The PDK used here is ASAP7 with modified .lib files: the timing, capacitance and power values were changed, while the .lef, .gds and wire RC files are unchanged. All results below are for the modified .lib, and differ from what the original PDK gives.

### src/rtl/ir_queue_pkg.sv
// rtl/ir_queue_pkg.sv - shared instruction-word sizing for the IR queue and decode
//
// Purpose: default instruction word width and the upper/lower half split
//          used by the write-upper path and by decode.
// Contents: IR_WIDTH, IR_HALF, half_of()
package ir_queue_pkg;

  localparam int IR_WIDTH = 16;
  localparam int IR_HALF  = IR_WIDTH / 2;

  // Split point of an instruction word: bits [w-1:w/2] are the upper half.
  function automatic int half_of(input int w);
    return w / 2;
  endfunction

endpackage

### src/rtl/ir_queue_ctrl.sv
// rtl/ir_queue_ctrl.sv - pointer, occupancy and overflow control for the IR queue
//
// Purpose: owns rd/wr pointers, entry count and the sticky overflow flag, and
//          decides which storage updates are accepted each cycle.
// Ports:
//   i_clk, i_rst          clock, synchronous active-high reset
//   i_write, i_writeu     push / patch-upper requests
//   i_pop, i_flush        consume head / discard everything
//   o_rd_ptr, o_wr_ptr    head and next-free entry indices
//   o_wu_ptr              index of the newest entry (write-upper target)
//   o_push, o_patch       accepted push / accepted write-upper this cycle
//   o_count, o_valid      occupancy and count != 0
//   o_full, o_ovf         count == DEPTH, sticky dropped-write flag
module ir_queue_ctrl
  import ir_queue_pkg::*;
#(
  parameter int DEPTH = 4,
  parameter int PW    = $clog2(DEPTH),
  parameter int CW    = $clog2(DEPTH + 1)
) (
  input  logic          i_clk,
  input  logic          i_rst,
  input  logic          i_write,
  input  logic          i_writeu,
  input  logic          i_pop,
  input  logic          i_flush,
  output logic [PW-1:0] o_rd_ptr,
  output logic [PW-1:0] o_wr_ptr,
  output logic [PW-1:0] o_wu_ptr,
  output logic          o_push,
  output logic          o_patch,
  output logic [CW-1:0] o_count,
  output logic          o_valid,
  output logic          o_full,
  output logic          o_ovf
);

  localparam logic [CW-1:0] FULL_CNT = CW'(DEPTH);
  localparam logic [CW-1:0] ONE_CNT  = CW'(1);

  logic [PW-1:0] r_rd_ptr;
  logic [PW-1:0] r_wr_ptr;
  logic [CW-1:0] r_count;
  logic          r_ovf;

  logic w_empty;
  logic w_full;
  logic w_pop_ok;
  logic w_push_ok;
  logic w_patch_ok;
  logic w_drop;

  assign w_empty = (r_count == '0);
  assign w_full  = (r_count == FULL_CNT);

  // Flush overrides every other request, so all acceptances are gated by it.
  assign w_pop_ok  = i_pop & ~w_empty & ~i_flush;
  // A full queue still accepts a write when a pop frees the head this cycle.
  assign w_push_ok = i_write & (~w_full | w_pop_ok) & ~i_flush;
  assign w_drop    = i_write & w_full & ~w_pop_ok & ~i_flush;
  // Write-upper loses to write (even a dropped one) and is meaningless when
  // the only entry is being popped away.
  assign w_patch_ok = i_writeu & ~i_write & ~w_empty & ~i_flush
                    & ~((r_count == ONE_CNT) & w_pop_ok);

  always_ff @(posedge i_clk) begin
    if (i_rst) begin
      r_rd_ptr <= '0;
      r_wr_ptr <= '0;
      r_count  <= '0;
      r_ovf    <= 1'b0;
    end else if (i_flush) begin
      r_rd_ptr <= '0;
      r_wr_ptr <= '0;
      r_count  <= '0;
      r_ovf    <= 1'b0;
    end else begin
      if (w_pop_ok) begin
        r_rd_ptr <= r_rd_ptr + PW'(1);
      end
      if (w_push_ok) begin
        r_wr_ptr <= r_wr_ptr + PW'(1);
      end
      if (w_push_ok && !w_pop_ok) begin
        r_count <= r_count + ONE_CNT;
      end else if (w_pop_ok && !w_push_ok) begin
        r_count <= r_count - ONE_CNT;
      end
      if (w_drop) begin
        r_ovf <= 1'b1;
      end
    end
  end

  assign o_rd_ptr = r_rd_ptr;
  assign o_wr_ptr = r_wr_ptr;
  assign o_wu_ptr = r_wr_ptr - PW'(1);
  assign o_push   = w_push_ok;
  assign o_patch  = w_patch_ok;
  assign o_count  = r_count;
  assign o_valid  = ~w_empty;
  assign o_full   = w_full;
  assign o_ovf    = r_ovf;

endmodule

### src/rtl/ir_queue.sv
// rtl/ir_queue.sv - FIFO instruction register queue with write-upper patching
//
// Purpose: holds up to DEPTH fetched instruction words and presents the oldest
//          to decode; writeu patches the upper half of the newest entry.
// Ports:
//   clk, rst      clock, synchronous active-high reset
//   din           write data (writeu uses din[H-1:0])
//   write         push din as a new entry
//   writeu        replace upper half of newest entry with din[H-1:0]
//   pop           consume head entry
//   flush         discard all entries
//   dout          head entry, 0 when empty
//   valid, full   count != 0, count == DEPTH
//   count         stored entries
//   ovf           sticky: a write was dropped on a full queue
module ir_queue
  import ir_queue_pkg::*;
#(
  parameter int WIDTH = IR_WIDTH,
  parameter int DEPTH = 4
) (
  input  logic                       clk,
  input  logic                       rst,
  input  logic [WIDTH-1:0]           din,
  input  logic                       write,
  input  logic                       writeu,
  input  logic                       pop,
  input  logic                       flush,
  output logic [WIDTH-1:0]           dout,
  output logic                       valid,
  output logic                       full,
  output logic [$clog2(DEPTH+1)-1:0] count,
  output logic                       ovf
);

  localparam int H  = half_of(WIDTH);
  localparam int PW = $clog2(DEPTH);
  localparam int CW = $clog2(DEPTH + 1);

  logic [WIDTH-1:0] r_mem [DEPTH];

  logic [PW-1:0] w_rd_ptr;
  logic [PW-1:0] w_wr_ptr;
  logic [PW-1:0] w_wu_ptr;
  logic          w_push;
  logic          w_patch;
  logic [CW-1:0] w_count;
  logic          w_valid;
  logic          w_full;
  logic          w_ovf;

  ir_queue_ctrl #(
    .DEPTH (DEPTH),
    .PW    (PW),
    .CW    (CW)
  ) u_ctrl (
    .i_clk    (clk),
    .i_rst    (rst),
    .i_write  (write),
    .i_writeu (writeu),
    .i_pop    (pop),
    .i_flush  (flush),
    .o_rd_ptr (w_rd_ptr),
    .o_wr_ptr (w_wr_ptr),
    .o_wu_ptr (w_wu_ptr),
    .o_push   (w_push),
    .o_patch  (w_patch),
    .o_count  (w_count),
    .o_valid  (w_valid),
    .o_full   (w_full),
    .o_ovf    (w_ovf)
  );

  // Push and patch are mutually exclusive (write wins), so at most one entry
  // changes per cycle. Flush leaves storage intact; only reset clears it.
  always_ff @(posedge clk) begin
    if (rst) begin
      for (int i = 0; i < DEPTH; i++) begin
        r_mem[i] <= '0;
      end
    end else if (w_push) begin
      r_mem[w_wr_ptr] <= din;
    end else if (w_patch) begin
      r_mem[w_wu_ptr][WIDTH-1:H] <= din[H-1:0];
    end
  end

  assign dout  = w_valid ? r_mem[w_rd_ptr] : '0;
  assign valid = w_valid;
  assign full  = w_full;
  assign count = w_count;
  assign ovf   = w_ovf;

endmodule

### config.mk
export PLATFORM = asap7
export DESIGN_NAME = ir_queue
export DESIGN_NICKNAME = d
export VERILOG_FILES = /design/src/rtl/ir_queue_pkg.sv /design/src/rtl/ir_queue_ctrl.sv /design/src/rtl/ir_queue.sv
export SDC_FILE = /design/constraint.sdc
export NUM_CORES = 1
export LEC_CHECK = 0
export ABC_AREA = 0
export ABC_CLOCK_PERIOD_IN_PS = 280
export BC_NLDM_LIB_FILES = /design/modified/asap7sc7p5t_AO_RVT_FF_nldm_211120.lib /design/modified/asap7sc7p5t_INVBUF_RVT_FF_nldm_220122.lib /design/modified/asap7sc7p5t_OA_RVT_FF_nldm_211120.lib /design/modified/asap7sc7p5t_SIMPLE_RVT_FF_nldm_211120.lib /design/modified/asap7sc7p5t_SEQ_RVT_FF_nldm_220123.lib
export BUFFER_PORTS_ARGS = -buffer_cell BUFx4_ASAP7_75t_R
export CORE_MARGIN = 1
export CORE_UTILIZATION = 55
export CORNER = BC
export CTS_BUF_LIST = BUFx8_ASAP7_75t_R
export DETAILED_ROUTE_END_ITERATION = 6
export GPL_TIMING_DRIVEN = 1
export PLACE_DENSITY = 0.8
export SETUP_SLACK_MARGIN = 50.0
export SYNTH_ARGS = -nofsm -noshare
export SYNTH_HDL_FRONTEND = slang
export SYNTH_HIERARCHICAL = 1
export SYNTH_MINIMUM_KEEP_SIZE = 0
export SYNTH_SLANG_ARGS = --single-unit
### constraint.sdc
# times in ps, capacitances in fF
create_clock -name clk -period 280 [get_ports clk]
set_clock_uncertainty 10 [all_clocks]
set_input_delay 14 -clock clk [delete_from_list [all_inputs] [get_ports clk]]
set_output_delay 14 -clock clk [all_outputs]
set_load 5 [all_outputs]
### asap7_excerpts/config.mk
# Excerpt of asap7/config.mk
# The design's config.mk overrides what is set with ?=.
export DONT_USE_CELLS          = *x1p*_ASAP7* *xp*_ASAP7*
export DONT_USE_CELLS          += SDF* ICG*
export IO_PLACER_H             ?= M4
export IO_PLACER_V             ?= M5
export PLACE_DENSITY ?= 0.60
export MIN_ROUTING_LAYER       ?= M2
export MIN_CLK_ROUTING_LAYER   ?= M4
export MAX_ROUTING_LAYER       ?= M7
### asap7_excerpts/tech.lef
# Excerpt of asap7/lef/asap7_tech_1x_201209.lef
LAYER M2
  TYPE ROUTING ;
  DIRECTION HORIZONTAL ;
  WIDTH 0.018 ;
  PITCH 0.045 0.036 ;
END M2
LAYER M3
  TYPE ROUTING ;
  DIRECTION VERTICAL ;
  PITCH 0.036 ;
  WIDTH 0.018 ;
END M3
LAYER M4
  TYPE ROUTING ;
  DIRECTION HORIZONTAL ;
  PITCH 0.048 ;
  WIDTH 0.024 ;
END M4
LAYER M5
  TYPE ROUTING ;
  DIRECTION VERTICAL ;
  PITCH 0.048 ;
  WIDTH 0.024 ;
END M5
LAYER M6
  TYPE ROUTING ;
  DIRECTION HORIZONTAL ;
  PITCH 0.064 ;
  WIDTH 0.032 ;
END M6
LAYER M7
  TYPE ROUTING ;
  DIRECTION VERTICAL ;
  PITCH 0.064 ;
  WIDTH 0.032 ;
  TYPE ROUTING ;
  DIRECTION VERTICAL ;
END M7
# Excerpt of asap7/lef/asap7sc7p5t_28_R_1x_220121a.lef
SITE asap7sc7p5t
  CLASS CORE ;
  SIZE 0.054 BY 0.270 ;
END asap7sc7p5t
### asap7_excerpts/setRC.tcl
# Excerpt of asap7/setRC.tcl
# kohm/um and fF/um, for estimates until the routed wires are extracted.
set_layer_rc -layer M2 -resistance 4.62311E-02 -capacitance 1.84542E-01
set_layer_rc -layer M3 -resistance 3.63251E-02 -capacitance 1.53955E-01
set_layer_rc -layer M4 -resistance 2.03083E-02 -capacitance 1.89434E-01
set_layer_rc -layer M5 -resistance 1.93005E-02 -capacitance 1.71593E-01
set_layer_rc -layer M6 -resistance 1.18619E-02 -capacitance 1.76146E-01
set_layer_rc -layer M7 -resistance 1.25311E-02 -capacitance 1.47030E-01
set_wire_rc -signal -resistance 3.23151E-02 -capacitance 1.73323E-01
set_wire_rc -clock -resistance 5.13971E-02 -capacitance 1.44549E-01
### asap7_excerpts/modified/cells.lib
/* modified .lib: these are not the original PDK's values */
/* Excerpt of the modified library that the flow read. It holds, for a selection of cell families,
   the type with the most total area after synthesis of the first run. It also covers part of the
   worst setup path after synthesis of the first run. Delay tables are given for some arcs of that
   path, cut to the rows and columns near its slews and loads. Of an arc's conditions, only those
   that set its delay on the path are kept. The other tables are samples, cut to their first index
   points. All files have the units and conditions of the first. Everything else is left out. */
/* /design/modified/asap7sc7p5t_AO_RVT_FF_nldm_211120.lib (modified) */
library (asap7sc7p5t_AO_RVT_FF_nldm_211120) {
  delay_model : table_lookup;
  capacitive_load_unit (1,ff);
  leakage_power_unit : "1pW";
  time_unit : "1ps";
  voltage_unit : "1V";
  nom_voltage : 0.77;
  lu_table_template (delay_template_7x7_x1) {
    variable_1 : input_net_transition;
    variable_2 : total_output_net_capacitance;
  }
  power_lut_template (power_template_7x7_x1) {
    variable_1 : input_transition_time;
    variable_2 : total_output_net_capacitance;
  }
  cell (AO21x1_ASAP7_75t_R) {
    area : 0.08748;
    leakage_power () {
      value : 109.08;
    }
    pin (Y) {
      direction : output;
      function : "(A1 * A2) + (B)";
      internal_power () {
        related_pin : "B";
        when : "(!A1 * !A2)";
        rise_power (power_template_7x7_x1) {
          index_1 ("5, 10, 20");
          index_2 ("0.72, 1.44");
          values ( \
            "0.109615, 0.114772", \
            "0.104352, 0.108596", \
            "0.10127, 0.105117" \
          );
        }
      }
    }
    pin (A1) {
      direction : input;
      capacitance : 0.477406;
      rise_capacitance : 0.477406;
      fall_capacitance : 0.47093;
    }
    pin (A2) {
      direction : input;
      capacitance : 0.488313;
      rise_capacitance : 0.488313;
      fall_capacitance : 0.488181;
    }
    pin (B) {
      direction : input;
      capacitance : 0.488537;
      rise_capacitance : 0.48265;
      fall_capacitance : 0.488537;
    }
  }
  cell (AOI211x1_ASAP7_75t_R) {
    area : 0.17496;
    pin (Y) {
      direction : output;
      function : "(!A1 * !B * !C) + (!A2 * !B * !C)";
      timing () {
        related_pin : "B";
        timing_sense : negative_unate;
        timing_type : combinational;
        when : "(!A1 * A2 * !C)";
        cell_rise (delay_template_7x7_x1) {
          index_1 ("5, 10, 20");
          index_2 ("2.88, 5.76, 11.52");
          values ( \
            "22.0505, 35.6692, 62.8351", \
            "23.5259, 37.167, 64.3623", \
            "26.4536, 40.1483, 67.2647" \
          );
        }
      }
    }
    pin (A1) {
      direction : input;
      capacitance : 0.705143;
      rise_capacitance : 0.698467;
      fall_capacitance : 0.705143;
    }
    pin (A2) {
      direction : input;
      capacitance : 0.76769;
      rise_capacitance : 0.755514;
      fall_capacitance : 0.76769;
    }
    pin (B) {
      direction : input;
      capacitance : 0.750806;
      rise_capacitance : 0.738247;
      fall_capacitance : 0.750806;
    }
    pin (C) {
      direction : input;
      capacitance : 0.815954;
      rise_capacitance : 0.815954;
      fall_capacitance : 0.814683;
    }
  }
}
/* /design/modified/asap7sc7p5t_INVBUF_RVT_FF_nldm_220122.lib (modified) */
library (asap7sc7p5t_INVBUF_RVT_FF_nldm_211120) {
  lu_table_template (delay_template_7x7_x1) {
    variable_1 : input_net_transition;
    variable_2 : total_output_net_capacitance;
  }
  cell (BUFx2_ASAP7_75t_R) {
    area : 0.0729;
    leakage_power () {
      value : 87.8484;
    }
    pin (Y) {
      direction : output;
      function : "A";
    }
    pin (A) {
      direction : input;
      capacitance : 0.559731;
      rise_capacitance : 0.559731;
      fall_capacitance : 0.559405;
    }
  }
  cell (BUFx6f_ASAP7_75t_R) {
    area : 0.1458;
    pin (Y) {
      direction : output;
      function : "A";
      timing () {
        related_pin : "A";
        timing_sense : positive_unate;
        timing_type : combinational;
        cell_rise (delay_template_7x7_x1) {
          index_1 ("5, 10");
          index_2 ("5.76, 11.52");
          values ( \
            "15.9691, 19.6116", \
            "17.9122, 21.5231" \
          );
        }
      }
    }
    pin (A) {
      direction : input;
      capacitance : 1.29317;
      rise_capacitance : 1.29317;
      fall_capacitance : 1.28973;
    }
  }
  cell (INVx1_ASAP7_75t_R) {
    area : 0.04374;
    leakage_power () {
      value : 30.9854;
    }
    pin (Y) {
      direction : output;
      function : "!A";
      timing () {
        related_pin : "A";
        timing_sense : negative_unate;
        timing_type : combinational;
        cell_rise (delay_template_7x7_x1) {
          index_1 ("10, 20, 40");
          index_2 ("0.72, 1.44");
          values ( \
            "4.9598, 6.57931", \
            "6.51475, 8.66595", \
            "8.68695, 11.5396" \
          );
        }
      }
    }
    pin (A) {
      direction : input;
      capacitance : 0.69739;
      rise_capacitance : 0.697352;
      fall_capacitance : 0.69739;
    }
  }
}
/* /design/modified/asap7sc7p5t_OA_RVT_FF_nldm_211120.lib (modified) */
library (asap7sc7p5t_OA_RVT_FF_nldm_211120) {
  lu_table_template (delay_template_7x7_x1) {
    variable_1 : input_net_transition;
    variable_2 : total_output_net_capacitance;
  }
  power_lut_template (power_template_7x7_x1) {
    variable_1 : input_transition_time;
    variable_2 : total_output_net_capacitance;
  }
  cell (OA211x2_ASAP7_75t_R) {
    area : 0.11664;
    leakage_power () {
      value : 156.015;
    }
    pin (Y) {
      direction : output;
      function : "(A1 * B * C) + (A2 * B * C)";
      timing () {
        related_pin : "B";
        timing_sense : positive_unate;
        timing_type : combinational;
        when : "(A1 * A2 * C)";
        cell_fall (delay_template_7x7_x1) {
          index_1 ("10, 20");
          index_2 ("1.44, 2.88, 5.76");
          values ( \
            "23.896, 26.4265, 30.4601", \
            "26.6483, 29.1825, 33.2176" \
          );
        }
      }
      internal_power () {
        related_pin : "C";
        when : "(!A1 * A2 * B)";
        rise_power (power_template_7x7_x1) {
          index_1 ("5, 10");
          index_2 ("1.44, 2.88");
          values ( \
            "0.304757, 0.312724", \
            "0.301931, 0.309629" \
          );
        }
      }
    }
    pin (A1) {
      direction : input;
      capacitance : 0.519519;
      rise_capacitance : 0.515173;
      fall_capacitance : 0.519519;
    }
    pin (A2) {
      direction : input;
      capacitance : 0.547602;
      rise_capacitance : 0.547264;
      fall_capacitance : 0.547602;
    }
    pin (B) {
      direction : input;
      capacitance : 0.419536;
      rise_capacitance : 0.419536;
      fall_capacitance : 0.413079;
    }
    pin (C) {
      direction : input;
      capacitance : 0.429371;
      rise_capacitance : 0.429371;
      fall_capacitance : 0.421576;
    }
  }
}
/* /design/modified/asap7sc7p5t_SIMPLE_RVT_FF_nldm_211120.lib (modified) */
library (asap7sc7p5t_SIMPLE_RVT_FF_nldm_250407) {
  lu_table_template (delay_template_7x7) {
    variable_1 : input_net_transition;
    variable_2 : total_output_net_capacitance;
  }
  cell (AND3x1_ASAP7_75t_R) {
    area : 0.08748;
    cell_leakage_power : 57.3892;
    leakage_power () {
      value : 57.3892;
    }
    pin (Y) {
      direction : output;
      function : "(A * B * C)";
      timing () {
        related_pin : "A";
        timing_sense : positive_unate;
        timing_type : combinational;
        cell_rise (delay_template_7x7) {
          index_1 ("5, 10");
          index_2 ("0.72, 1.44");
          values ( \
            "14.7516, 17.1492", \
            "15.9277, 18.3119" \
          );
        }
      }
    }
    pin (A) {
      direction : input;
      capacitance : 0.503058;
      rise_capacitance : 0.502365;
      fall_capacitance : 0.503058;
    }
    pin (B) {
      direction : input;
      capacitance : 0.471584;
      rise_capacitance : 0.471584;
      fall_capacitance : 0.462983;
    }
    pin (C) {
      direction : input;
      capacitance : 0.496971;
      rise_capacitance : 0.496971;
      fall_capacitance : 0.487778;
    }
  }
  cell (MAJx2_ASAP7_75t_R) {
    area : 0.13122;
    cell_leakage_power : 90.0204;
    leakage_power () {
      value : 90.0204;
    }
    pin (Y) {
      direction : output;
      function : "(A * B) + (A * C) + (B * C)";
      timing () {
        related_pin : "A";
        timing_sense : positive_unate;
        timing_type : combinational;
        cell_rise (delay_template_7x7) {
          index_1 ("5, 10");
          index_2 ("1.44, 2.88, 5.76");
          values ( \
            "20.7648, 23.9774, 29.4732", \
            "22.5695, 25.7771, 31.2595" \
          );
        }
      }
    }
    pin (A) {
      direction : input;
      capacitance : 0.679892;
      rise_capacitance : 0.679892;
      fall_capacitance : 0.679576;
    }
    pin (B) {
      direction : input;
      capacitance : 1.28822;
      rise_capacitance : 1.27684;
      fall_capacitance : 1.28822;
    }
    pin (C) {
      direction : input;
      capacitance : 1.10937;
      rise_capacitance : 1.10675;
      fall_capacitance : 1.10937;
    }
  }
  cell (NAND2x1_ASAP7_75t_R) {
    area : 0.08748;
    cell_leakage_power : 48.9253;
    leakage_power () {
      value : 48.9253;
    }
    pin (Y) {
      direction : output;
      function : "(!A) + (!B)";
      timing () {
        related_pin : "A";
        timing_sense : negative_unate;
        timing_type : combinational;
        cell_rise (delay_template_7x7) {
          index_1 ("5, 10");
          index_2 ("0.72, 1.44, 2.88");
          values ( \
            "5.81621, 7.3179, 10.237", \
            "7.04549, 8.55615, 11.4951" \
          );
        }
      }
    }
    pin (A) {
      direction : input;
      capacitance : 1.03582;
      rise_capacitance : 1.03582;
      fall_capacitance : 1.0035;
    }
    pin (B) {
      direction : input;
      capacitance : 1.03733;
      rise_capacitance : 1.03578;
      fall_capacitance : 1.03733;
    }
  }
  cell (NOR2x1_ASAP7_75t_R) {
    area : 0.08748;
    cell_leakage_power : 40.8269;
    leakage_power () {
      value : 40.8269;
    }
    pin (Y) {
      direction : output;
      function : "(!A * !B)";
      timing () {
        related_pin : "A";
        timing_sense : negative_unate;
        timing_type : combinational;
        cell_rise (delay_template_7x7) {
          index_1 ("5, 10");
          index_2 ("0.72, 1.44");
          values ( \
            "6.58985, 8.42458", \
            "7.77353, 9.66682" \
          );
        }
      }
    }
    pin (A) {
      direction : input;
      capacitance : 1.20928;
      rise_capacitance : 1.16855;
      fall_capacitance : 1.20928;
    }
    pin (B) {
      direction : input;
      capacitance : 1.22565;
      rise_capacitance : 1.22565;
      fall_capacitance : 1.22348;
    }
  }
  cell (OR3x1_ASAP7_75t_R) {
    area : 0.08748;
    cell_leakage_power : 102.657;
    leakage_power () {
      value : 102.657;
    }
    pin (Y) {
      direction : output;
      function : "(A) + (B) + (C)";
    }
    pin (A) {
      direction : input;
      capacitance : 0.529493;
      rise_capacitance : 0.529493;
      fall_capacitance : 0.528498;
    }
    pin (B) {
      direction : input;
      capacitance : 0.496681;
      rise_capacitance : 0.487183;
      fall_capacitance : 0.496681;
    }
    pin (C) {
      direction : input;
      capacitance : 0.523477;
      rise_capacitance : 0.512862;
      fall_capacitance : 0.523477;
    }
  }
  cell (OR4x1_ASAP7_75t_R) {
    area : 0.10206;
    pin (Y) {
      direction : output;
      function : "(A) + (B) + (C) + (D)";
      timing () {
        related_pin : "D";
        timing_sense : positive_unate;
        timing_type : combinational;
        cell_fall (delay_template_7x7) {
          index_1 ("5, 10, 20");
          index_2 ("0.72, 1.44");
          values ( \
            "28.5347, 31.7577", \
            "29.4251, 32.6458", \
            "31.112, 34.3416" \
          );
        }
      }
    }
    pin (A) {
      direction : input;
      capacitance : 0.532113;
      rise_capacitance : 0.532113;
      fall_capacitance : 0.530858;
    }
    pin (B) {
      direction : input;
      capacitance : 0.497052;
      rise_capacitance : 0.487737;
      fall_capacitance : 0.497052;
    }
    pin (C) {
      direction : input;
      capacitance : 0.495991;
      rise_capacitance : 0.485729;
      fall_capacitance : 0.495991;
    }
    pin (D) {
      direction : input;
      capacitance : 0.510659;
      rise_capacitance : 0.499503;
      fall_capacitance : 0.510659;
    }
  }
  cell (XNOR2x2_ASAP7_75t_R) {
    area : 0.16038;
    cell_leakage_power : 200.675;
    leakage_power () {
      value : 200.675;
    }
    pin (Y) {
      direction : output;
      function : "(A * B) + (!A * !B)";
      timing () {
        related_pin : "A";
        timing_sense : non_unate;
        timing_type : combinational;
        cell_rise (delay_template_7x7) {
          index_1 ("5, 10");
          index_2 ("1.44, 2.88, 5.76");
          values ( \
            "16.3809, 18.1721, 21.3881", \
            "17.2937, 19.0892, 22.3019" \
          );
        }
      }
    }
    pin (A) {
      direction : input;
      capacitance : 0.952371;
      rise_capacitance : 0.94673;
      fall_capacitance : 0.952371;
    }
    pin (B) {
      direction : input;
      capacitance : 0.892619;
      rise_capacitance : 0.892619;
      fall_capacitance : 0.808031;
    }
  }
}
/* /design/modified/asap7sc7p5t_SEQ_RVT_FF_nldm_220123.lib (modified) */
library (asap7sc7p5t_SEQ_RVT_FF_nldm_220123) {
  lu_table_template (delay_template_7x7) {
    variable_1 : input_net_transition;
    variable_2 : total_output_net_capacitance;
  }
  power_lut_template (passive_power_template_7x1) {
    variable_1 : input_transition_time;
  }
  cell (DFFHQNx1_ASAP7_75t_R) {
    area : 0.2916;
    leakage_power () {
      value : 137.135;
    }
    pin (QN) {
      direction : output;
      function : "IQN";
      timing () {
        related_pin : "CLK";
        timing_sense : non_unate;
        timing_type : rising_edge;
        cell_fall (delay_template_7x7) {
          index_1 ("5, 10");
          index_2 ("0.72, 1.44, 2.88");
          values ( \
            "23.1991, 25.7681, 29.9272", \
            "24.2971, 26.8683, 31.0284" \
          );
        }
      }
    }
    pin (CLK) {
      direction : input;
      capacitance : 0.448929;
      rise_capacitance : 0.445006;
      fall_capacitance : 0.448929;
      internal_power () {
        when : "(!D * !QN)";
        fall_power (passive_power_template_7x1) {
          index_1 ("5, 10, 20");
          values ( \
            "0.547454, 0.543034, 0.539102" \
          );
        }
      }
    }
    pin (D) {
      direction : input;
      capacitance : 0.534361;
      rise_capacitance : 0.534361;
      fall_capacitance : 0.53256;
    }
    ff (IQN,IQNN) {
      clocked_on : "CLK";
      next_state : "!D";
    }
  }
}
# results with the modified .lib
; ---- Yosys cells after proc, flatten, opt, wreduce, memory -nomap -nowiden
; Memory sizes are Yosys's and may differ from the RTL's. A register that Yosys moved wholly into a read port is not among the register bits.
; Cells that the tools add are included.
[classes]
muxes = 20
eq_ne = 2
n_reduce_logical = 9
addsub = 5
bitwise_logic = 19
[op_table]
columns = op, n
row1 = two-way mux 16 bit, 3
row2 = OR reduction 16 bit, 2
row3 = AND 1 bit, 12
row4 = two-way mux 1 bit, 10
row5 = two-way mux 2 bit, 5
row6 = two-way mux 3 bit, 2
row7 = NOT 1 bit, 6
row8 = "adder 2 x 1 -> 2 bit, second input constant", 2
row9 = "adder 3 x 1 -> 3 bit, second input constant", 1
row10 = "== test 3 x 1 -> 1 bit, second input constant", 1
row11 = "== test 3 bit, second input constant", 1
row12 = logical NOT 3 bit, 1
row13 = "subtractor 3 x 1 -> 3 bit, second input constant", 1
row14 = logical AND 1 bit, 2
row15 = logical NOT 1 bit, 2
row16 = nonzero test 2 bit, 1
row17 = OR reduction 2 bit, 1
row18 = "subtractor 2 x 1 -> 2 bit, second input constant", 1
row19 = OR 1 bit, 1
[totals]
ram_bits = 64
wordCells = 60
register_bits = 8
n_memories = 1
inputBits = 22
output_inout_bits = 22
[mem_list]
columns = memory, depth, width, read_ports, rd_ports_with_merged_regs, write_ports, line_no
row1 = r_mem, 4, 16, 1, 1, 4, ir_queue.sv:40  ; logic [WIDTH-1:0] r_mem [DEPTH];

; ---- Logic depth before layout (Yosys ltp)
; Gate-level depths: netlist of the first run.
[logic_depth]
ltp_word = 13
mapped_depth = 12
mapped_depth_nobuf = 8

; ---- Cells and area by module
; The synthesis of the first run kept the hierarchy.
[modules_own_cells]
columns = mod, area_per_inst_um2, cells_per_inst, seq_area_each_um2, n_inst
row1 = ir_queue, 49.295, 414, 18.662, 1
row2 = ir_queue_ctrl, 8.442, 72, 2.333, 1

; ---- Worst setup path after synthesis of the first run
; OpenSTA, ideal clock, no wires.
[synth_path]
path_type = reg-to-reg
from = register u_ctrl.r_count[2] (netlist: u_ctrl/o_count[2])
to = memory r_mem[0][10] (netlist bit)
setup_time_ps = 11.0
path_buffers = 3
arrival_ps = 250.2
slack_ps = 8.8
stages_incl_launch_ff = 12
required_ps = 259.0
synth_period_minus_slack_ps = 271.2
path_cell_list = DFFHQNx1 BUFx6f OA211x2 OR4x1 INVx1 BUFx6f INVx3 OR3x2 AO21x1 BUFx6f AOI211x1 AO21x2
[synth_rtl]
columns = item, line_no
row1 = "start, declared", ir_queue_ctrl.sv:43  ; logic [CW-1:0] r_count;
row2 = "start signal, assigned", ir_queue_ctrl.sv:85  ; r_count <= r_count + ONE_CNT;
row3 = "start signal, assigned", ir_queue_ctrl.sv:87  ; r_count <= r_count - ONE_CNT;
row4 = "end, declared", ir_queue.sv:40

; ---- Use of the excerpt's cells after synthesis of the first run
[synth_cells_by_type]
columns = cell_type, n, area_um2
row1 = DFFHQNx1, 72, 20.995
row2 = OA211x2, 44, 5.132
row3 = AO21x1, 50, 4.374
row4 = NAND2x1, 40, 3.499
row5 = INVx1, 75, 3.280
row6 = AND3x1, 28, 2.449
row7 = NOR2x1, 25, 2.187
row8 = OR3x1, 18, 1.575
row9 = BUFx2, 21, 1.531
row10 = BUFx6f, 8, 1.166
row11 = XNOR2x2, 5, 0.802
row12 = OR4x1, 4, 0.408
row13 = AOI211x1, 2, 0.350
row14 = MAJx2, 1, 0.131
row15 = types not in the excerpt (18), 93, 9.856
row16 = total, 486, 57.737

; ---- Cell delays on the worst setup path before layout of the first run
; OpenSTA, ideal clock, no wires.
[synth_launch]
path_type = reg-to-reg
launch_clock_arrival_ps = 0.0
[synth_arcs]
columns = cell_type, arc, edge_in_out, in_slew_ps, output_load_fF, cell_delay_ps, out_arrival_ps
row1 = DFFHQNx1, CLK to QN, rise to fall, 0.0, 1.29, 24.1, 24.1
row2 = BUFx6f, A to Y, fall to fall, 11.8, 6.34, 19.6, 43.8
row3 = OA211x2, B to Y, fall to fall, 11.0, 0.51, 22.5, 66.3
row4 = OR4x1, D to Y, fall to fall, 7.9, 0.70, 28.9, 95.2
row5 = INVx1, A to Y, fall to rise, 11.2, 1.29, 6.5, 101.7
row6 = BUFx6f, A to Y, rise to rise, 8.1, 6.81, 17.8, 119.6
row7 = INVx3, A to Y, rise to fall, 12.6, 0.99, 3.5, 123.0
row8 = OR3x2, B to Y, fall to fall, 3.8, 1.86, 27.5, 150.5
row9 = AO21x1, A1 to Y, fall to fall, 12.6, 1.29, 22.8, 173.3
row10 = BUFx6f, A to Y, fall to fall, 12.4, 6.42, 19.9, 193.2
row11 = AOI211x1, B to Y, fall to rise, 11.1, 3.90, 28.7, 221.9
row12 = AO21x2, A2 to Y, rise to rise, 50.9, 0.53, 28.3, 250.2
[synth_capture]
arrival_ps = 250.2
required_ps = 259.0
slack_ps = 8.8

# results with the modified .lib
==> results of run 1 <==
[through the flow]
step / hold slack (ps) / cell area (sq um) / setup WS (ps) / power [mW]
3_3_place_gp: 24.8 / 61.8 / 23.5 / 0.392
6_report: 1.45 / 66.5 / 35.4 / 0.656
3_5_place_dp: 25.0 / 61.8 / 19.1 / 0.393
2_1_floorplan: 12.8 / 58.1 / 13.6 / 0.380
4_1_cts: 0.491 / 65.7 / 39.5 / 0.656
5_1_grt: 0.470 / 66.5 / 25.8 / 0.675
[layout by cell type (no fill, tap or decap), drive strengths merged]
cell / instances
BUF: 83
INV: 82
DFFHQN: 72
AO21: 61
OA211: 44
NAND2: 41
OA21: 30
AND3: 28
NOR2: 27
AND2: 21
OR3: 20
AO22: 8
XNOR2: 5
OR4: 4
AND4: 4
AOI21: 2
AOI211: 2
OAI21: 2
AO221: 1
AO31: 1
MAJ: 1
AOI22: 1
OR5: 1
[repair_timing]
item                                   4_1_cts  5_1_grt
setup buffers                                5        4
hold buffers                                11        1
gates cloned                                 1        1
setup endpoints to repair                   48       66
gates resized for setup                     14        8
endpoints found under the hold margin       35        1
pin swaps                                    1        4
[synthesized netlist by cell type]
cell,number
BUFx4f,2
OR3x2,2
AOI22x1,1
XNOR2x2,5
NAND2x2,1
AOI21x1,2
OA21x2,30
OR3x1,18
MAJx2,1
AO31x2,1
AO221x1,1
NOR2x2,2
NAND2x1,40
AO21x2,11
BUFx2,21
AO22x1,8
AO21x1,50
INVx3,1
OR4x1,4
AND3x1,28
INVx1,75
OAI21x1,2
AND2x2,20
BUFx3,3
OA211x2,44
AOI211x1,2
AND4x1,4
OR5x1,1
BUFx6f,8
AND2x4,1
DFFHQNx1,72
NOR2x1,25
[logic make-up after synthesis]
family	after synthesis	share of synthesized area (%)
xor gates and xnor gates	5	1.39
AOI/OAI and AO/OA	152	27.9
adders and majority gates	1	0.227
DFF	72	36.4
and+or+nand+nor	146	22.8
buffers and inverters	110	11.3
[flip-flops by register name, summed over array words and instances (netlist names)]
signal           flops
u_ctrl/o_ovf         1
u_ctrl/o_rd_ptr      2
u_ctrl/o_wr_ptr      2
u_ctrl/o_count       3
r_mem               64
[worst register-to-register path: cells and delay by family, from the launching register on]
| kind | cells | stage delay [ps] |
|---|---|---|
| compound gates | 3 | 65 |
| buf+inv | 4 | 93 |
| flops | 1 | 33 |
| simple gates | 3 | 39 |
[final timing paths]
check	start	to	slack (ps)	depth (start not counted)
worst min register to register	u_ctrl/o_ovf	u_ctrl/o_ovf	26	2
worst max-delay path	u_ctrl/o_count[2]	r_mem[2][10]	35	10
worst min-delay path	din[5]	r_mem[2][5]	1	3
worst max register to register	u_ctrl/o_count[2]	r_mem[2][10]	35	10
[power by group through the flow]
| stage | logic (mW) | clock network [mW] | registers, mW |
|---|---|---|---|
| 3_5_place_dp | 0.0776 | 0 | 0.315 |
| 6_report | 0.0847 | 0.267 | 0.305 |
| 5_1_grt | 0.0889 | 0.281 | 0.305 |
| 3_3_place_gp | 0.0769 | 0 | 0.315 |
| 2_1_floorplan | 0.0665 | 0 | 0.314 |
| 4_1_cts | 0.0823 | 0.268 | 0.305 |
[per-layer routing]
metal  vias up  wire [microns]
M7           -               0
M6           0               0
M5           0              31
M4          35              91
M3         233             561
M2        2262             449
M1        1729               -
[final cells by class]
type	instances	area [sq um]	area share (%)
multi-input combinational	304	30.2	45.5
sequential	72	21.0	31.7
timing repair buffer	73	7.46	11.2
inverter	76	3.44	5.18
tap	74	2.16	3.25
clock buffer	10	1.75	2.63
clock inverter	6	0.394	0.592
==> flow_summary.yaml, run 1 <==
outcome:
  status: "complete, no violations"
power_and_ir_drop:
  p_leak_nw: 52.7
  p_sw_mw: 0.190
  p_seq_share_pct: 46.5
  p_comb_share_pct: 12.9
  p_int_mw: 0.467
  p_clk_share_pct: 40.6
  vdd_drop_max_mv: 4.29
  p_per_area_mw_per_mm2: 9880
  netSwitchingFraction_pct: 28.9
floorplanning:
  die_x_microns: 12.2
  row_count: 37
  initial_utilization_pct: 56.6
  coreArea_sq_um: 102
  ios: 44
  dieHeight_microns: 12.2
  die-area_sq_um: 150
grt:
  first_global_vias: 3972
  gr-total-overflow: 0
  grt_max_degree: 33
  grt_pass1_wl_microns: 1840
  use_m2_pct: 22.3
  grt-busiest-layer: "M2"
  grt.total_usage_pct: 9.53
  use_m3_pct: 18.7
  use_m4_pct: 2.73
placement:
  port_buffers: 43
  place_hpwl_microns: 762
  dp_cells: 576
  gp_congestion: 0.542
setup_path:
  path_buf_inv: 4
  cp_top_family: "buffers and inverters"
  max_stage_delay_ps: 33
  required_ps: 315
  critPathMaxFanout: 20
  timing.critical_path.mode_cell: "BUFx6f"
  path_cells: "BUFx6f -> NOR2x2 -> AOI211x1 -> BUFx6f -> NAND2x1 -> AO21x2 -> BUFx3 -> BUFx2 -> AND3x1 -> AO21x1"
  cp_slowest_cell: "DFFHQNx2"
  crit_path_end_kind: "register"
  cp_data_arrival_time_ps: 280
  crit_path_start_kind: "register"
  worstSetupPathType: "register to register"
finish:
  stdcell_count: 615
  syn_to_final_growth_pct: 15.1
  fin_util_pct: 65.2
  fill_cells: 555
  num-nets-final: 558
  drive_gt1_share_pct: 39.9
  antenna_cells: 0
clock_tree:
  cts_max_path_buffers: 2
  numCtsBuffers: 9
  clkTransAtPathRegs_ps: 14
  cts_max_level: 3
  clock-sinks: 72
  insertion_delay_ps: 50
  ctsRootBufferMaster: "BUFx8"
  cts_tree: "built"
synthesis:
  synth_area_sq_um: 57.7
  ys_seq_area_share_pct: 36.4
  synth_top_area_share_pct: 36.4
  yosys-top-cells-area: "DFFHQNx1, OA211x2, AO21x1"
  yosys_warnings: 33
  synth-seq-cells: 72
  syn-num-nets: 508
  syn_avg_cell_area_sq_um: 0.119
  synth_cell_types: 32
  synth_largest_area_cell: "DFFHQNx1"
  netlist_instances: 486
timing:
  setup_viol: 0
  finalCritPeriodShare_pct: 87.4
  timing.fmax_mhz: 4090
  fin_crit_ps: 245
  final.setup.tns_ps: 0
  drv_slew: 0
  worstMarginPinSlew_ps: 78.2
  max-slew-margin-rel_pct: 75.6
  final-hold-violation-count: 0
  rsz0062_at_grt: "yes"
routing:
  drtIter0Drc: 135
  wl_per_cell_microns: 1.84
  drt-total-wl_microns: 1130
  drt_pre_antenna_iters: 6
  postRouteAntennaNets: 0
  route.vias.total: 4259
  routed_via_density: 6.93
  route.detailed.drc: 0
min_path:
  hold_path_class: "input port to register"
flow_run:
  drv_cap: 0
Note: power is estimated with default switching activity, not from simulation.
==> run 2: changes to the inputs <==
--- a/config.mk
+++ b/config.mk
@@ -19,6 +19,4 @@
 export SETUP_SLACK_MARGIN = 50.0
 export SYNTH_ARGS = -nofsm -noshare
 export SYNTH_HDL_FRONTEND = slang
-export SYNTH_HIERARCHICAL = 1
-export SYNTH_MINIMUM_KEEP_SIZE = 0
 export SYNTH_SLANG_ARGS = --single-unit
# results with the modified .lib
==> run 2 against run 1 <==
  * Combinational power down 13%
  * Area after synthesis decreased by 2.2%
  * First-iteration DRC count down 18%
  * Via count decreased by 0.80%
  * Synthesized cell count down 8.0%
  * Critical path depth decreased by 4
  * Non-clock buffer count down 2
  * Total power is 0.99% higher
  * Global-route usage increased by 0.32 points
  * Die area shrank 1.8%
  * Sequential share of layout area up 2.1 points
  * Clock-buffer cell count stayed put
==> flow_summary.yaml, run 2 <==
floorplanning:
  coreArea_sq_um: 101
  dieHeight_microns: 12.1
  ios: 44
  die_x_microns: 12.1
  die-area_sq_um: 147
  initial_utilization_pct: 56.0
  row_count: 37
timing:
  fin_crit_ps: 224
  timing.fmax_mhz: 4460
  worstMarginPinSlew_ps: 88.2
  max-slew-margin-rel_pct: 72.4
  setup_viol: 0
  rsz0062_at_grt: "no"
  finalCritPeriodShare_pct: 80.0
  drv_slew: 0
  whs_ps: 0.868
  final-hold-violation-count: 0
  final.setup.tns_ps: 0
grt:
  grt-busiest-layer: "M2"
  gr-total-overflow: 0
  grt_pass1_wl_microns: 1890
  first_global_vias: 3872
  grt_max_degree: 45
  use_m4_pct: 3.60
  use_m2_pct: 23.3
  grt.total_usage_pct: 9.85
  use_m3_pct: 19.3
routing:
  route.vias.total: 4225
  routed_via_density: 7.41
  drtIter0Drc: 111
  drt_pre_antenna_iters: 4
  drt-total-wl_microns: 1180
  route.detailed.drc: 0
  wl_per_cell_microns: 2.07
  postRouteAntennaNets: 0
power_and_ir_drop:
  vdd_drop_max_mv: 4.09
  p_per_area_mw_per_mm2: 10300
  p_leak_nw: 47.0
  p_total_mw: 0.663
setup_path:
  required_ps: 320
  max_stage_delay_ps: 62
  worstSetupPathType: "register to register"
  path_cells: "AND2x2 -> AO211x2 -> OR4x1 -> BUFx3 -> AND3x1 -> AO21x1"
  crit_path_end_kind: "register"
  crit_path_start_kind: "register"
  critPathMaxFanout: 16
  cp_slowest_cell: "OR4x1"
  cp_data_arrival_time_ps: 264
finish:
  num-nets-final: 513
  drive_gt1_share_pct: 38.5
  fill_cells: 515
  mostFrequentLayoutCells: "DFFHQNx1, INVx1, AO21x1, OA211x2, BUFx4"
  final_common_cell: "DFFHQNx1"
  top_register: "r_mem"
  antenna_cells: 0
  syn_to_final_growth_pct: 13.5
  largest_reg_flops: 64
  stdcell_count: 570
placement:
  place_hpwl_microns: 803
  dp_cells: 538
  gp_congestion: 0.567
  port_buffers: 43
clock_tree:
  clkTransAtPathRegs_ps: 15
  cts_tree: "built"
  cts_max_path_buffers: 2
  cts_max_level: 3
  numCtsBuffers: 9
  clock-sinks: 74
  cts_setup_buffers: 0
  insertion_delay_ps: 51
  ctsRootBufferMaster: "BUFx8"
min_path:
  hold_path_class: "input port to register"
synthesis:
  synth_largest_area_cell: "DFFHQNx1"
  synth-seq-cells: 74
  syn-num-nets: 469
  ys_top_cells_by_count: "DFFHQNx1, INVx1, AO21x1, OA211x2, NAND2x1"
  async_reset_ff_share_pct: 0
  netlist_instances: 447
  synth_cell_types: 31
  synth_top_area_share_pct: 38.2
  ys_seq_area_share_pct: 38.2
  yosys_warnings: 1
  ys.flop_type: "DFFHQNx1"
  yosys-top-cells-area: "DFFHQNx1, OA211x2, AO21x1"
  syn_avg_cell_area_sq_um: 0.126
  yosysMostFrequentCell: "DFFHQNx1"
  synth_area_sq_um: 56.5
flow_run:
  drv_cap: 0
outcome:
  status: "complete, no violations"
[run 2: changes by cell type in the layout (fill, tap and decap cells not counted), moves of 13 or more]
| cell | delta |
|---|---|
| AND2x2 | -15 |
| AND3x1 | -13 |
| NOR2x1 | -20 |
| NOR3x1 | +16 |
| OR3x1 | -16 |
[run 2: cells by family (layout without fill, tap and decap cells)]
family	Yosys count	in the layout	share of synthesized area, %
DFF	74	74	38.2
buffers and inverters	106	155	11.6
and+or+nand+nor	104	104	18.9
AOI/OAI and AO/OA	160	160	30.4
xor gates and xnor gates	3	3	0.852
[run 2: layer usage]
layer,vias up,part of all wire (%),routed length [microns]
M1,1649,-,-
M2,2212,36,429
M3,331,48,568
M4,33,13,155
M5,0,2.2,26
M6,0,0,0
M7,-,0,0
[run 2: layout make-up]
| type | count | area, sq um | share of cell area, % |
|---|---|---|---|
| Sequential cell | 74 | 21.6 | 33.7 |
| Inverter | 68 | 2.99 | 4.67 |
| Clock buffer | 10 | 1.75 | 2.73 |
| Timing Repair Buffer | 71 | 6.78 | 10.6 |
| Tap cell | 74 | 2.16 | 3.37 |
| Clock inverter | 6 | 0.452 | 0.706 |
| Multi-Input combinational cell | 267 | 28.3 | 44.2 |
[run 2: final timing paths]
kind                     startpoint  slack (ps)           end  depth (start not counted)
setup / recovery  u_ctrl.o_count[1]          56   r_mem[1][5]                          6
setup reg to reg  u_ctrl.o_count[1]          56   r_mem[1][5]                          6
hold reg to reg        r_mem[3][14]          25  r_mem[3][14]                          2
hold / removal               din[0]         0.9   r_mem[0][0]                          3
[run 2: what timing repair did]
item                       CTS  global route
pin swaps                    0             0
setup endpoints to repair   16            33
hold endpoints to repair    35             2
hold buffers                14             2
gates resized for setup      1             5
cloned                       0             0
[run 2: report_power, final]
part           internal [mW]  switching (mW)  total [mW]  leakage (nW)
clock                  0.131           0.147       0.277          1.83
sequential             0.306         0.00573       0.312          11.1
combinational         0.0347          0.0388      0.0736          34.0
total                  0.472           0.191       0.663          47.0
[run 2: critical path, delay by kind of cell, from the launching register on]
kind / cells / cell delay [ps]
simple gates: 3 / 95
flops: 1 / 36
buf+inv: 1 / 33
compound gates: 2 / 46
[run 2: through the flow]
stage	utilization [%]	setup slack (ps)	instance area, sq um
2_1_floorplan	-	59.5	56.5
3_3_place_gp	60.1	55.6	60.6
3_5_place_dp	60.1	51.4	60.6
4_1_cts	63.3	51.3	63.8
5_1_grt	63.5	50.3	64.1
6_report	63.5	55.9	64.1
==> run 3: changes to the inputs <==
--- a/config.mk
+++ b/config.mk
@@ -6,7 +6,7 @@
 export NUM_CORES = 1
 export LEC_CHECK = 0
 export ABC_AREA = 0
-export ABC_CLOCK_PERIOD_IN_PS = 280
+export ABC_CLOCK_PERIOD_IN_PS = 198
 export BC_NLDM_LIB_FILES = /design/modified/asap7sc7p5t_AO_RVT_FF_nldm_211120.lib /design/modified/asap7sc7p5t_INVBUF_RVT_FF_nldm_220122.lib /design/modified/asap7sc7p5t_OA_RVT_FF_nldm_211120.lib /design/modified/asap7sc7p5t_SIMPLE_RVT_FF_nldm_211120.lib /design/modified/asap7sc7p5t_SEQ_RVT_FF_nldm_220123.lib
 export BUFFER_PORTS_ARGS = -buffer_cell BUFx4_ASAP7_75t_R
 export CORE_MARGIN = 1
==> constraint.sdc (replaced) <==
# times in ps, capacitances in fF
create_clock -name clk -period 198 [get_ports clk]
set_clock_uncertainty 10 [all_clocks]
set_input_delay 9.9 -clock clk [delete_from_list [all_inputs] [get_ports clk]]
set_output_delay 9.9 -clock clk [all_outputs]
set_load 5 [all_outputs]
# results with the modified .lib
==> run 3 against run 2 <==
  * The run now ends with setup timing unresolved
  * Register-to-register slack got worse by 63 ps
  * Critical path type is now register to primary output
  * Sequential power rose by 41%
  * Die area did not move
  * Hold slack got worse by 0.27 ps
  * Design area rose by 12%
  * Core utilization rose by 7.9 points
==> flow_summary.yaml, run 3 (synthesis gave the netlist of run 2 again) <==
timing:
  setup_viol: 54
  worstMarginPinSlew_ps: 92.9
  worst_slack_ps: -9.67
  rsz0062_at_grt: "yes"
  whs_ps: 0.596
  final-hold-violation-count: 0
  drv_slew: 0
  finalCritPeriodShare_pct: 105
  final.setup.tns_ps: -233
  timing.fmax_mhz: 4820
  max-slew-margin-rel_pct: 71.0
  fin_crit_ps: 208
grt:
  grt.total_usage_pct: 11.3
  first_global_vias: 4164
  grt_pass1_wl_microns: 2140
  gr-total-overflow: 0
  grt_max_degree: 35
routing:
  postRouteAntennaNets: 0
  route.detailed.drc: 0
  route.vias.total: 4665
  drt_pre_antenna_iters: 4
  drt-total-wl_microns: 1430
  wl_per_cell_microns: 2.32
  drtIter0Drc: 121
  routed_via_density: 7.60
finish:
  fin_util_pct: 71.4
  fill_cells: 445
  final_common_cell: "DFFHQNx1"
  antenna_cells: 0
  finalInstanceArea_sq_um: 72.0
  top_register: "r_mem"
  mostFrequentLayoutCells: "DFFHQNx1, INVx1, AO21x1, OA211x2, BUFx6f"
  largest_reg_flops: 64
  drive_gt1_share_pct: 45.6
  syn_to_final_growth_pct: 27.5
  num-nets-final: 558
clock_tree:
  ctsRootBufferMaster: "BUFx8"
  numCtsBuffers: 9
  cts_max_level: 3
  cts_tree: "built"
  clkTransAtPathRegs_ps: 15
  insertion_delay_ps: 51
  clock-sinks: 74
  cts_max_path_buffers: 2
floorplanning:
  die_x_microns: 12.1
  initial_utilization_pct: 56.0
  row_count: 37
  coreArea_sq_um: 101
  die-area_sq_um: 147
  dieHeight_microns: 12.1
  ios: 44
placement:
  placed_cell_area_sq_um: 62.2
  gp_congestion: 0.577
  port_buffers: 43
  place_ws_ps: -2.93
  place_hpwl_microns: 825
setup_path:
  cp_slowest_cell: "DFFHQNx2"
  critPathMaxFanout: 17
  cp_data_arrival_time_ps: 188
  crit_path_start_kind: "register"
  worstSetupPathType: "register to primary output"
  max_stage_delay_ps: 41
  path_cells: "BUFx12f -> OA211x2 -> OA21x2 -> BUFx6f"
  crit_path_end_kind: "primary output"
  required_ps: 178
power_and_ir_drop:
  vdd_drop_max_mv: 6.28
  p_leak_nw: 58.2
  p_per_area_mw_per_mm2: 13400
flow_run:
  drv_cap: 0
outcome:
  status: "finished with violations"
  violations: "setup timing"
min_path:
  hold_path_class: "input port to register"
run 3: cell types whose count changed in the layout (fill, tap and decap cells not counted), sizes merged:
cell / before / now
INV: 74 / 72
OA31: 1 / 4
OR3: 2 / 3
BUF: 81 / 122
NAND2: 40 / 41
run 3: repair_timing:
action,4_1_cts,5_1_grt
endpoints found under the hold margin,33,0
hold buffers,18,0
pin swaps,47,18
gates resized for setup,74,16
endpoints found under the setup margin,92,95
setup buffers,13,6
gates cloned,11,2
run 3: critical path, delay by kind of cell (launching register included):
| family | cells | cell delay (ps) |
|---|---|---|
| buf+inv | 2 | 40 |
| flops | 1 | 41 |
| compound gates | 2 | 44 |
run 3: stage by stage:
step	power [mW]	instances
3_5_place_dp	0.560	549
6_report	0.968	614
5_1_grt	0.987	614
3_3_place_gp	0.559	549
4_1_cts	0.958	606
2_1_floorplan	0.530	447
run 3: per-layer routing:
metal	track usage [%]	routed length, microns	vias up
M1	-	-	1748
M2	27.4	464	2395
M3	22.0	687	459
M4	2.98	229	58
M5	3.06	42	5
M6	0	2	0
M7	0	0	-
run 3: final timing paths:
| path | from | end | slack (ps) | depth (start not counted) |
|---|---|---|---|---|
| max | register | dout[0] | -10 | 4 |
| min | din[5] | r_mem[0][5] | 0.6 | 3 |
| max reg2reg | u_ctrl.o_count[0] | r_mem[3][9] | -7 | 7 |
| min reg2reg | u_ctrl.o_rd_ptr[0] | register | 25 | 2 |
run 3: power breakdown:
part	internal, mW	switching (mW)	total [mW]	leakage [nW]
Sequential	0.433	0.00721	0.441	11.1
Clock	0.195	0.197	0.393	1.89
Combinational	0.0659	0.0683	0.134	45.2
run 3: final cells by class:
class / count / area (sq um) / area share, %
Timing Repair Buffer: 111 / 12.7 / 17.7
Inverter: 68 / 3.05 / 4.23
Clock inverter: 4 / 0.306 / 0.425
Clock buffer: 11 / 1.92 / 2.67
Sequential cell: 74 / 21.6 / 30.0
Multi-Input combinational cell: 272 / 30.2 / 42.0
Tap cell: 74 / 2.16 / 3.00
